## src/rtl/lsu_pkg.sv

```systemverilog
// Shared types and helpers for the load/store unit.
// Size encodings, the FSM state type and the byte-address to word-index mapping.
package lsu_pkg;

  typedef enum logic [1:0] {
    SZ_B   = 2'b00,
    SZ_H   = 2'b01,
    SZ_W   = 2'b10,
    SZ_RSV = 2'b11
  } size_e;

  typedef enum logic [2:0] {
    IDLE,
    RD,
    MRG,
    WR,
    DONE
  } state_e;

  // Word index of a byte address, keeping only the bits that address the memory.
  // Requests beyond the memory are rejected before this is used when the
  // alignment check is built in, so the mask never hides a real address there.
  function automatic logic [31:0] wordIndex(input logic [31:0] byteAddr,
                                            input logic [31:0] depthWords);
    return {2'b00, byteAddr[31:2]} & (depthWords - 32'd1);
  endfunction

endpackage

```

## src/rtl/load_store_unit_lane_merge.sv

```systemverilog
// Lane handling for the load/store unit (purely combinational).
// Builds the read-modify-write word for byte/half stores and extracts and
// extends the addressed lane for loads. Lanes are little-endian; halves use
// only byteOff_i[1], so an odd half address is aligned down.
module lsu_lane_merge
  import lsu_pkg::*;
(
  input  logic [31:0] oldWord_i,
  input  logic [31:0] storeData_i,
  input  logic [1:0]  size_i,
  input  logic [1:0]  byteOff_i,
  input  logic        isUnsigned_i,
  output logic [31:0] mergedWord_o,
  output logic [31:0] loadValue_o
);

  logic [7:0]  laneByte;
  logic [15:0] laneHalf;

  // Replace or extract the addressed lane; word (and reserved) sizes pass through whole
  always_comb begin
    mergedWord_o = storeData_i;
    loadValue_o  = oldWord_i;
    laneByte     = oldWord_i[{byteOff_i, 3'b000} +: 8];
    laneHalf     = oldWord_i[{byteOff_i[1], 4'b0000} +: 16];
    case (size_i)
      SZ_B: begin
        mergedWord_o = oldWord_i;
        mergedWord_o[{byteOff_i, 3'b000} +: 8] = storeData_i[7:0];
        loadValue_o = isUnsigned_i ? {24'h000000, laneByte}
                                   : {{24{laneByte[7]}}, laneByte};
      end
      SZ_H: begin
        mergedWord_o = oldWord_i;
        mergedWord_o[{byteOff_i[1], 4'b0000} +: 16] = storeData_i[15:0];
        loadValue_o = isUnsigned_i ? {16'h0000, laneHalf}
                                   : {{16{laneHalf[15]}}, laneHalf};
      end
      default: ;
    endcase
  end

endmodule

```

## src/rtl/load_store_unit.sv

```systemverilog
// Byte-addressed load/store front end for the word-wide data memory.
// One request at a time: loads go RD->MRG->DONE, word stores WR->DONE,
// byte/half stores RD->MRG->WR->DONE (read-modify-write).
// Optional build macro LSU_ALIGN_CHECK_EN: reject misaligned, reserved-size and
// out-of-range requests with resp_err instead of aligning/masking them.
module load_store_unit
  import lsu_pkg::*;
#(
  parameter int unsigned DEPTH_WORDS = 128
) (
  input  logic        clk,
  input  logic        rst,
  input  logic        req_valid,
  output logic        req_ready,
  input  logic        req_we,
  input  logic [1:0]  req_size,
  input  logic        req_unsigned,
  input  logic [31:0] req_addr,
  input  logic [31:0] req_wdata,
  output logic        resp_valid,
  output logic [31:0] resp_rdata,
  output logic        resp_err,
  output logic        mem_write,
  output logic [31:0] m_addr,
  output logic [31:0] m_w_data,
  input  logic [31:0] m_r_data
);

  state_e      state_q, state_d;
  logic        reqWe_q, reqUnsigned_q;
  logic [1:0]  reqSize_q, byteOff_q;
  logic [31:0] reqWdata_q, mAddr_q, mWData_q, respRdata_q;
  logic        accept, reqErr, isWordStore;
  logic [31:0] mergedWord, loadValue;

  assign req_ready   = (state_q == IDLE) && rst;
  assign accept      = req_valid && req_ready;
  assign isWordStore = req_we && ((req_size == SZ_W) || (req_size == SZ_RSV));
  assign resp_valid  = (state_q == DONE) && rst;
  assign mem_write   = (state_q == WR) && rst;
  assign m_addr      = mAddr_q;
  assign m_w_data    = mWData_q;
  assign resp_rdata  = respRdata_q;

`ifdef LSU_ALIGN_CHECK_EN
  logic errQ;

  // Classify the incoming request as misaligned, reserved-size or out of range
  always_comb begin
    reqErr = 1'b0;
    case (req_size)
      SZ_B:    reqErr = 1'b0;
      SZ_H:    reqErr = req_addr[0];
      SZ_W:    reqErr = (req_addr[1:0] != 2'b00);
      default: reqErr = 1'b1;
    endcase
    if ({2'b00, req_addr[31:2]} >= DEPTH_WORDS) reqErr = 1'b1;
  end

  // Remember whether the accepted request was rejected, for the DONE pulse
  always_ff @(posedge clk) begin
    if (!rst) errQ <= 1'b0;
    else if (accept) errQ <= reqErr;
  end

  assign resp_err = resp_valid && errQ;
`else
  assign reqErr   = 1'b0;
  assign resp_err = 1'b0;
`endif

  lsu_lane_merge u_lane_merge (
    .oldWord_i    (m_r_data),
    .storeData_i  (reqWdata_q),
    .size_i       (reqSize_q),
    .byteOff_i    (byteOff_q),
    .isUnsigned_i (reqUnsigned_q),
    .mergedWord_o (mergedWord),
    .loadValue_o  (loadValue)
  );

  // State register; a low rst drops any request in flight
  always_ff @(posedge clk) begin
    if (!rst) state_q <= IDLE;
    else      state_q <= state_d;
  end

  // Next-state selection for the load, word-store and read-modify-write paths
  always_comb begin
    state_d = state_q;
    case (state_q)
      IDLE: begin
        if (accept) begin
          if (reqErr)           state_d = DONE;
          else if (isWordStore) state_d = WR;
          else                  state_d = RD;
        end
      end
      RD:      state_d = MRG;
      MRG:     state_d = reqWe_q ? WR : DONE;
      WR:      state_d = DONE;
      DONE:    state_d = IDLE;
      default: state_d = IDLE;
    endcase
  end

  // Latch the request at accept and capture merged/load data at the end of MRG
  always_ff @(posedge clk) begin
    if (!rst) begin
      reqWe_q       <= 1'b0;
      reqUnsigned_q <= 1'b0;
      reqSize_q     <= 2'b00;
      byteOff_q     <= 2'b00;
      reqWdata_q    <= 32'h0;
      mAddr_q       <= 32'h0;
      mWData_q      <= 32'h0;
      respRdata_q   <= 32'h0;
    end else begin
      if (accept) begin
        reqWe_q       <= req_we;
        reqUnsigned_q <= req_unsigned;
        reqSize_q     <= req_size;
        byteOff_q     <= req_addr[1:0];
        reqWdata_q    <= req_wdata;
        if (!reqErr) begin
          mAddr_q <= wordIndex(req_addr, DEPTH_WORDS);
          if (isWordStore) mWData_q <= req_wdata;
        end
      end
      if (state_q == MRG) begin
        if (reqWe_q) mWData_q    <= mergedWord;
        else         respRdata_q <= loadValue;
      end
    end
  end

endmodule

```

## config.mk

```make
export PLATFORM = ihp-sg13g2
export DESIGN_NAME = load_store_unit
export DESIGN_NICKNAME = d
export VERILOG_FILES = /design/src/rtl/lsu_pkg.sv /design/src/rtl/load_store_unit_lane_merge.sv /design/src/rtl/load_store_unit.sv
export SDC_FILE = /design/constraint.sdc
export NUM_CORES = 1
export LEC_CHECK = 0
export ABC_AREA = 1
export BUFFER_PORTS_ARGS = -buffer_cell sg13g2_buf_2
export CORE_ASPECT_RATIO = 0.9
export CORE_UTILIZATION = 47
export DETAILED_ROUTE_END_ITERATION = 7
export GPL_ROUTABILITY_DRIVEN = 0
export PLACE_DENSITY_LB_ADDON = 0.25
export SLEW_MARGIN = 10
export SYNTH_ARGS = -nofsm -noshare
export SYNTH_HDL_FRONTEND = slang
export SYNTH_SLANG_ARGS = --single-unit
```

## constraint.sdc

```tcl
create_clock -name clk -period 2 [get_ports clk]
set_input_delay 0.3 -clock clk [delete_from_list [all_inputs] [get_ports clk]]
set_output_delay 0.3 -clock clk [all_outputs]
set_load 0.005 [all_outputs]
```

==> results of run 1 <==
-- power by group --
| group | switching [uW] | total (uW) | internal, uW |
|---|---|---|---|
| combinational | 537 | 851 | 314 |
| sequential | 89.3 | 3390 | 3300 |
| clock | 623 | 1820 | 1200 |
| total | 1250 | 6060 | 4810 |
-- how the worst max path moves through the flow --
stage / startpoint / endpoint / slack [ps]
after global routing: state_q[1] / resp_rdata[16] / 380
after floorplan: rst / m_w_data[25] / 920
after detailed placement: rst / resp_rdata[10] / 480
after CTS: state_q[1] / resp_rdata[21] / 530
after global placement: rst / resp_rdata[11] / 470
final: state_q[1] / resp_rdata[16] / 530
-- synthesized netlist by cell type --
cell,n,share of area [%]
nor4_1,1,0.088
a21oi_1,72,5.3
buf_2,30,2.2
nor2_2,16,1.4
nand3_1,105,7.7
buf_4,8,0.94
inv_2,5,0.29
nand4_1,3,0.26
nand3b_1,24,2.5
nand2_1,161,9.4
a21o_1,4,0.41
and3_1,1,0.10
o21ai_1,117,8.6
tiehi,1,0.058
a21oi_2,1,0.12
buf_1,51,3.0
nor3_1,22,1.6
a22oi_1,13,1.1
dfrbpq_1,112,44
nand2_2,7,0.61
buf_8,6,1.1
nor3_2,11,1.4
inv_1,77,3.4
nor2b_1,2,0.15
inv_8,1,0.15
nor2_1,65,3.8
inv_4,1,0.088
tielo,1,0.058
-- through the flow --
stage	utilization (%)	instances
2_1_floorplan	-	1054
3_3_place_gp	56.71	1215
3_5_place_dp	56.71	1215
4_1_cts	59.61	1232
5_1_grt	59.61	1232
6_report	59.61	1232
-- state kept, by name (all words and copies together), names as in the netlist --
register       cells
m_addr             7
reqSize_q          2
reqWdata_q        32
resp_rdata        32
byteOff_q          2
reqUnsigned_q      1
reqWe_q            1
m_w_data          32
state_q            3
-- kinds of logic after synthesis --
family / count (synthesis) / synth area share, %
AND/OR/NAND/NOR: 418 / 29.03
buffers and inverters: 179 / 11.16
AO/OA/AOI/OAI: 207 / 15.48
other: 2 / 0.1170
flip-flops: 112 / 44.22
-- final cells by class --
class	instances	area, um^2	share of cell area [%]
Clock buffer	17	749.3	4.865
Inverter	84	484.4	3.145
Multi-Input combinational cell	625	5523	35.86
Sequential cell	112	5487	35.62
Tie cell	138	1002	6.503
Timing Repair Buffer	256	2157	14.01
-- per-layer routing --
| layer | GRT usage [%] | up-vias |
|---|---|---|
| Metal3 | 17.70 | 155 |
| Metal4 | 0.1575 | 9 |
| Metal5 | 0 | - |
| Metal1 | - | 3591 |
| Metal2 | 24.31 | 3016 |
-- worst register-to-register path, stage delays in order, from the launching register on --
cell	delay, ps
dfrbpq_1	190
inv_1	70
nor3_1	100
nand2_1	170
inv_1	210
buf_1	180
buf_1	180
o21ai_1	80
nor3_1	130
nor2_1	60
==> run metrics, run 1 <==
Max Slew Vio Count 0; die boundary width 206.3 um; Synth Instances 918; violated checks fanout limit; max-cap violation count 0; Post-DP Area 14,650 um^2; Worst-Margin Slew 289.0 ps; Hold WS 173.0 ps; WHS Path Cells 3; total power 6064 uW; Worst Skew 3.763 ps; Metal3 wire length 14.31 mm; Fin. Hold Viols 0; Via density 5.496; antenna viol nets, final 0; reg2reg setup slack 530 ps; I/O Buffers 153; CP startpoint kind flop; largest net degree at the start of global routing 17; Crit. path cell count 9; clock latency on the worst-skew pair 300 ps; n_taps 0; register area share after synthesis 44.22%; antenna violations before repair 0; min Tclk post-route 1470 ps; DR top layer Metal5; Starting Density 48.03%; GRT overflow 0; Bufs on Longest Clock Path 2; Hold Path Class in -> reg; CP max stage cell inv_1; ratio of cells with drive above 1 in the final layout 17.53%; Leakage Power 0.7154 uW; Slew HR 88.48%; post-CTS setup buffer count 0; hold_sp req_addr[5]; Synth warnings 1; critical path endpoint category flop; most frequent cells in the layout nand2_1, buf_2, o21ai_1; synthesis-to-layout area growth 24.13%; GRT Overall Usage 10.40%; VDD IR-drop max 5416 uV; DR WL Metal4 992 um; Worst Setup Path Type reg -> reg; Routed WL 30.62 mm; worst reg2reg endpoint resp_rdata[16]; DRC viols 0; n_diodes 0; commonest non-fill, non-tap cell in the layout nand2_1; DP Worst Slack 479.1 ps; Fin Setup TNS 0 ps; die area 39,020 um^2; via count 6,771; # setup viols final 0; Cell Pwr Density 393.7 nW/um^2; CP cell instances inv_1 -> nor3_1 -> nand2_1 -> inv_1 -> buf_1 -> buf_1 -> o21ai_1 -> nor3_1 -> nor2_1; worst hold path endpoint m_addr[3]; R2R cell count 9; Die H 189.1 um; WP data arrival 1650 ps; status finished, violations left; hold_buf cts 0; Final WS setup 529.6 ps; max-fanout violation count 1; final net count 1,337; clk sinks 112; Final HPWL DP 25.17 mm; H-Tree Depth 4; core box area 25,840 um^2; wire length on Metal2 15.22 mm; CP top delay family buffers and inverters; largest stage delay on the critical path 210 ps; Pre-Repair DR Iteration Count 5; CTS buffer count 17; Clock Tree Root buf_8; post_cts resized 0; FILL cells 1,491; Unique masters post-synth 28; reg2reg start state_q[1]; Final Instance Area 15,400 um^2; wire per inst 24.86 um; CP Buf/Inv Count 4; Avg Inst Size Synth 13.52 um^2; #FFs+latches synth 112; vias in the first global route 6,931; Iter 0 DRT Violations 384; CP required 2180 ps; fin crit share 73.52%; RSZ-0062 raised after global routing no; Max Freq 0.6801 GHz; IO Pins 203; Netlist Area Pre-Place 12,410 um^2; # rows 40; first-pass GRT wire length 46.17 mm; Worst-path clk slew 30 ps; crit path max fanout 8; CTS tree done
(Power assumes the default switching activity.)
==> run 2, diff against run 1 <==
- clock period: 2 -> 1.2 ns (I/O delays scaled with it)
==> run 2 against run 1 <==
  * The flow still finishes with violations (fanout limit)
  * Utilization is 2.2 points higher
  * Global-route usage stayed put
  * Sequential share of layout area is 1.2 points lower
  * Critical endpoint is now resp_rdata[0]
  * Final cell count is 2.0% higher
  * Highest routed layer unchanged
  * Register-to-register slack worse by 460 ps
==> run metrics, run 2 (synthesis gave the netlist of run 1 again) <==
die area 39,020 um^2 (unchanged); combinational share of power 15.1% (+1.1 points); Hold Path Class in -> reg; # rows 40 (unchanged); status finished, violations left; synthesis-to-layout area growth 28.66%; Starting Density 48.03% (unchanged); Worst Skew 3.829 ps (+0.06633 ps); clk sinks 112 (unchanged); Non-Filler Instances 1,257 (+2.0%); IO Pins 203 (unchanged); antenna viol nets, final 0 (unchanged); reg2reg setup slack 70 ps (-460 ps); max-fanout violation count 1 (unchanged); GRT overflow 0 (unchanged); Fin Setup TNS 0 ps (unchanged); Cell Pwr Density 642.0 nW/um^2 (+63%); Reg power frac 55.3% (-0.6 points); FILL cells 1,436 (-3.7%); CP required 1370 ps (-810 ps); # setup viols final 0 (unchanged); fin crit share 93.87% (+20 points); n_taps 0 (unchanged); Die H 189.1 um (unchanged); Clock Tree Root buf_8; Leakage Power 0.6991 uW (-2.3%); Slew HR 91.24% (+2.8 points); Worst Setup Path Type reg -> reg; ratio of cells with drive above 1 in the final layout 22.67% (+5.1 points); min Tclk post-route 1126 ps (-344.0 ps); CTS buffer count 17 (unchanged); first-pass GRT wire length 46.40 mm (+0.50%); CP startpoint kind flop; Worst-Margin Slew 219.6 ps (-69.42 ps); Clock Power Share 29.6% (-0.4 points); clock latency on the worst-skew pair 300 ps (about the same); H-Tree Depth 4 (unchanged); DRC viols 0 (unchanged); vias in the first global route 6,949 (+0.26%); Pre-Repair DR Iteration Count 4 (-1); Sw Ratio 20.71% (+0.10 points); commonest non-fill, non-tap cell in the layout buf_2; largest net degree at the start of global routing 17 (unchanged); Routed WL 31.35 mm (+2.4%); core box area 25,840 um^2 (unchanged); WP data arrival 1290 ps (-360 ps); Max Slew Vio Count 0 (unchanged); Worst-path clk slew 30 ps (about the same); max-cap violation count 0 (unchanged); Final HPWL DP 25.78 mm (+2.4%); Iter 0 DRT Violations 396 (+3.1%); most frequent cells in the layout buf_2, nand2_1, o21ai_1; P_int 8127 uW (+69%); GRT Overall Usage 10.40% (unchanged); CTS tree done; via count 6,939 (+2.5%); VDD IR-drop max 35,520 uV (+560%); die boundary width 206.3 um (unchanged); I/O Buffers 153 (unchanged); reported net switching power 2123 uW (+70%); antenna violations before repair 0 (unchanged); hold_buf cts 0 (unchanged); RSZ-0062 raised after global routing yes; wire per inst 24.94 um (+0.33%); cell count after placement 1,234 (+1.6%); violated checks fanout limit; final net count 1,362 (+1.9%); n_diodes 0 (unchanged); critical path endpoint category flop; Via density 5.520 (+0.44%); crit path max fanout 8 (unchanged); Max Freq 0.8878 GHz (+31%); Bufs on Longest Clock Path 2 (unchanged); Fin. Hold Viols 0 (unchanged)
==> run 2: changes by cell type in the layout (fill, tap and decap cells not counted), sizes merged <==
| cell | previous run | this run |
|---|---|---|
| buf | 273 | 298 |
==> run 2: what timing repair did <==
action | in CTS | in global routing
resized for setup | 4 | 32
cloned | 0 | 0
setup buffers | 2 | 4
pin swaps | 1 | 3
setup endpoints to repair | 6 | 86
==> run 2: worst max-delay path, cell delays in order, from the launching register on <==
cell and delay, ps:
dfrbpq_2 220, buf_2 120, nor2_2 170, nand2_2 110, inv_2 90, a22oi_1 170
a21oi_1 120
==> run 2: per-stage QoR <==
stage	cell area, um^2	hold slack, ps	total power (uW)	setup slack, ps	utilization, %
floorplan	13400	273.0	6571	171.6	-
global placement	15050	283.6	7152	18.99	58.24
detailed placement	15050	288.1	7183	-36.88	58.24
CTS	15830	37.95	10220	8.239	61.25
global route	15960	35.97	10610	-22.07	61.79
finish	15960	51.87	10250	73.58	61.79
==> run 2: area by class of cell <==
class,instances,area (um^2),share of cell area [%]
tie,138,1002,6.273
timing repair buffer,281,2662,16.67
clock buffer,17,749.3,4.694
inverter,84,486.3,3.046
multi-input combinational,625,5568,34.88
sequential,112,5498,34.44
==> run 2: worst paths after layout <==
path,from,endpoint,cells past startpoint
worst min register to register,reqWdata_q[23],reqWdata_q[23],2
worst min-delay path,req_size[0],reqSize_q[0],3
worst max-delay path,byteOff_q[1],resp_rdata[0],6
worst max register to register,byteOff_q[1],resp_rdata[0],6
==> run 2: routing by layer <==
layer   wire (um)  track usage [%]  part of all wire (%)  vias to the layer above
Metal5         64                0                  0.20                        -
Metal4        877          0.06751                   2.8                        5
Metal3      14570            17.73                    46                      188
Metal2      15830            24.37                    51                     3090
Metal1          -                -                     -                     3656
==> run 2: power groups by stage <==
stage	combinational [uW]	clock, uW	sequential [uW]
after floorplan	922	0	5650
after global placement	1460	0	5700
after detailed placement	1480	0	5700
after CTS	1490	3070	5660
after global routing	1710	3210	5690
final	1550	3040	5670
==> run 3, diff against run 2 <==
- CELL_PAD_IN_SITES_DETAIL_PLACEMENT: unset -> 1
- CELL_PAD_IN_SITES_GLOBAL_PLACEMENT: unset -> 2
- CORE_UTILIZATION: 47 -> 30
==> run 3 against run 2 <==
  * The run still ends with fanout limit unresolved
  * Flip-flop and latch count unchanged
  * Sequential share of layout area down 0.84 points
  * Sequential power about the same
  * Worst setup slack lost 12 ps
  * Worst hold slack worse by 2.7 ps
  * Via count fell by 3.1%
  * Clock power is 2% higher
  * Critical path depth is 5 higher
==> run metrics, run 3 (synthesis gave the netlist of run 1 again) <==
Final Instance Area 16,370 um^2 (+2.5%); most frequent cells in the layout buf_2, nand2_1, o21ai_1; Post-DP Area 15,230 um^2 (+1.2%); max-fanout violation count 1 (unchanged); n_diodes 0 (unchanged); Final HPWL DP 29.55 mm (+15%); hold_buf cts 0 (unchanged); die boundary width 249.4 um (+21%); violated checks fanout limit; Max Freq 0.8785 GHz (-1.0%); Worst Setup Path Type reg -> reg; antenna violations before repair 0 (unchanged); Starting Density 30.67% (-17 points); Hold Path Class in -> reg; Iter 0 DRT Violations 344 (-13%); IO Pins 203 (unchanged); first-pass GRT wire length 53.04 mm (+14%); DP Worst Slack -102.8 ps (-65.95 ps); antenna viol nets, final 0 (unchanged); GRT Overall Usage 8.271% (-2.1 points); Max Slew Vio Count 0 (unchanged); I/O Buffers 153 (unchanged); min Tclk post-route 1138 ps (+11.89 ps); vias in the first global route 7,438 (+7.0%); n_taps 0 (unchanged); Via density 5.252 (-4.9%); CP startpoint kind flop; wire per inst 27.86 um (+12%); via count 6,722 (-3.1%); critical path endpoint category flop; max-cap violation count 0 (unchanged); CTS tree done; die area 56,840 um^2 (+46%); fin crit share 94.86% (+0.99 points); crit path max fanout 7 (-1); Finished Core Util 40.46% (-21 points); status finished, violations left; Clock Tree Root buf_8; Routed WL 35.67 mm (+14%); # setup viols final 0 (unchanged); Metal3 wire length 16.70 mm (+15%); ratio of cells with drive above 1 in the final layout 23.83% (+1.2 points); clock latency on the worst-skew pair 310 ps (about the same); Cell Pwr Density 638.2 nW/um^2 (-0.60%); Fin Setup TNS 0 ps (unchanged); Final WS setup 61.69 ps (-11.89 ps); Slew HR 91.54% (+0.29 points); wire length on Metal2 18.73 mm (+18%); GRT overflow 0 (unchanged); DR WL Metal4 237 um (-73%); # rows 50 (+25%); largest net degree at the start of global routing 17 (unchanged); Worst-Margin Slew 212.2 ps (-7.365 ps); synthesis-to-layout area growth 31.93%; core box area 40,460 um^2 (+57%); Fin. Hold Viols 0 (unchanged); Worst Skew 4.744 ps (+0.9148 ps); CP required 1380 ps (about the same); final net count 1,385 (+1.7%); WP data arrival 1320 ps (+30 ps); Bufs on Longest Clock Path 2 (unchanged); commonest non-fill, non-tap cell in the layout buf_2; CTS buffer count 17 (unchanged); Worst-path clk slew 30 ps (about the same); Leakage Power 1.470 uW (+110%); DRC viols 0 (unchanged); Die H 227.9 um (+21%); H-Tree Depth 4 (unchanged); VDD IR-drop max 21,790 uV (-39%); clk sinks 112 (unchanged); Pre-Repair DR Iteration Count 4 (unchanged); Hold WS 49.18 ps (-2.690 ps)
run 3: final timing paths:
path,startpoint,end,slack (ps),cells after the start
worst max-delay path,state_q[1],m_w_data[20],60,11
worst min-delay path,req_addr[6],m_addr[4],50,3
worst max register to register,state_q[1],m_w_data[20],60,11
worst min register to register,reqWdata_q[17],reqWdata_q[17],290,2
run 3: area by class of cell:
cell class,count,area [um^2]
tie,138,1002
timing repair buffer,304,3016
clock buffer,17,749.3
multi-input combinational,625,5614
fill,3021,24090
sequential,112,5499
inverter,84,491.7
run 3: repair_timing:
action,in CTS,in global routing
setup endpoints to repair,26,74
resized for setup,7,44
setup buffers,2,16
pin swaps,2,9
run 3: layer usage:
layer   global-route usage [%]  part of all wire [%]  up-vias
Metal1                       -                     -     3691
Metal2                   19.37                    53     2980
Metal3                   14.18                    47       51
Metal4                       0                  0.66        0
Metal5                       0                     0        -
run 3: critical path, stage by stage, from the launching register on:
cell	delay [ps]
dfrbpq_2	200
inv_4	40
nor2_2	60
nand3_1	110
buf_8	110
buf_4	80
buf_8	80
buf_8	70
a21oi_1	60
nand2_1	90
nand2_1	50
a21oi_1	60
run 3: metrics by stage:
step,power (uW),cells
floorplan,6571,1054
global placement,7279,1243
detailed placement,7304,1245
CTS,10450,1264
global route,10880,1280
finish,10450,1280
run 3: power by group:
group	switching, uW	internal, uW	total (uW)
registers	154	5510	5660
logic	979	708	1690
clock network	1100	2000	3100
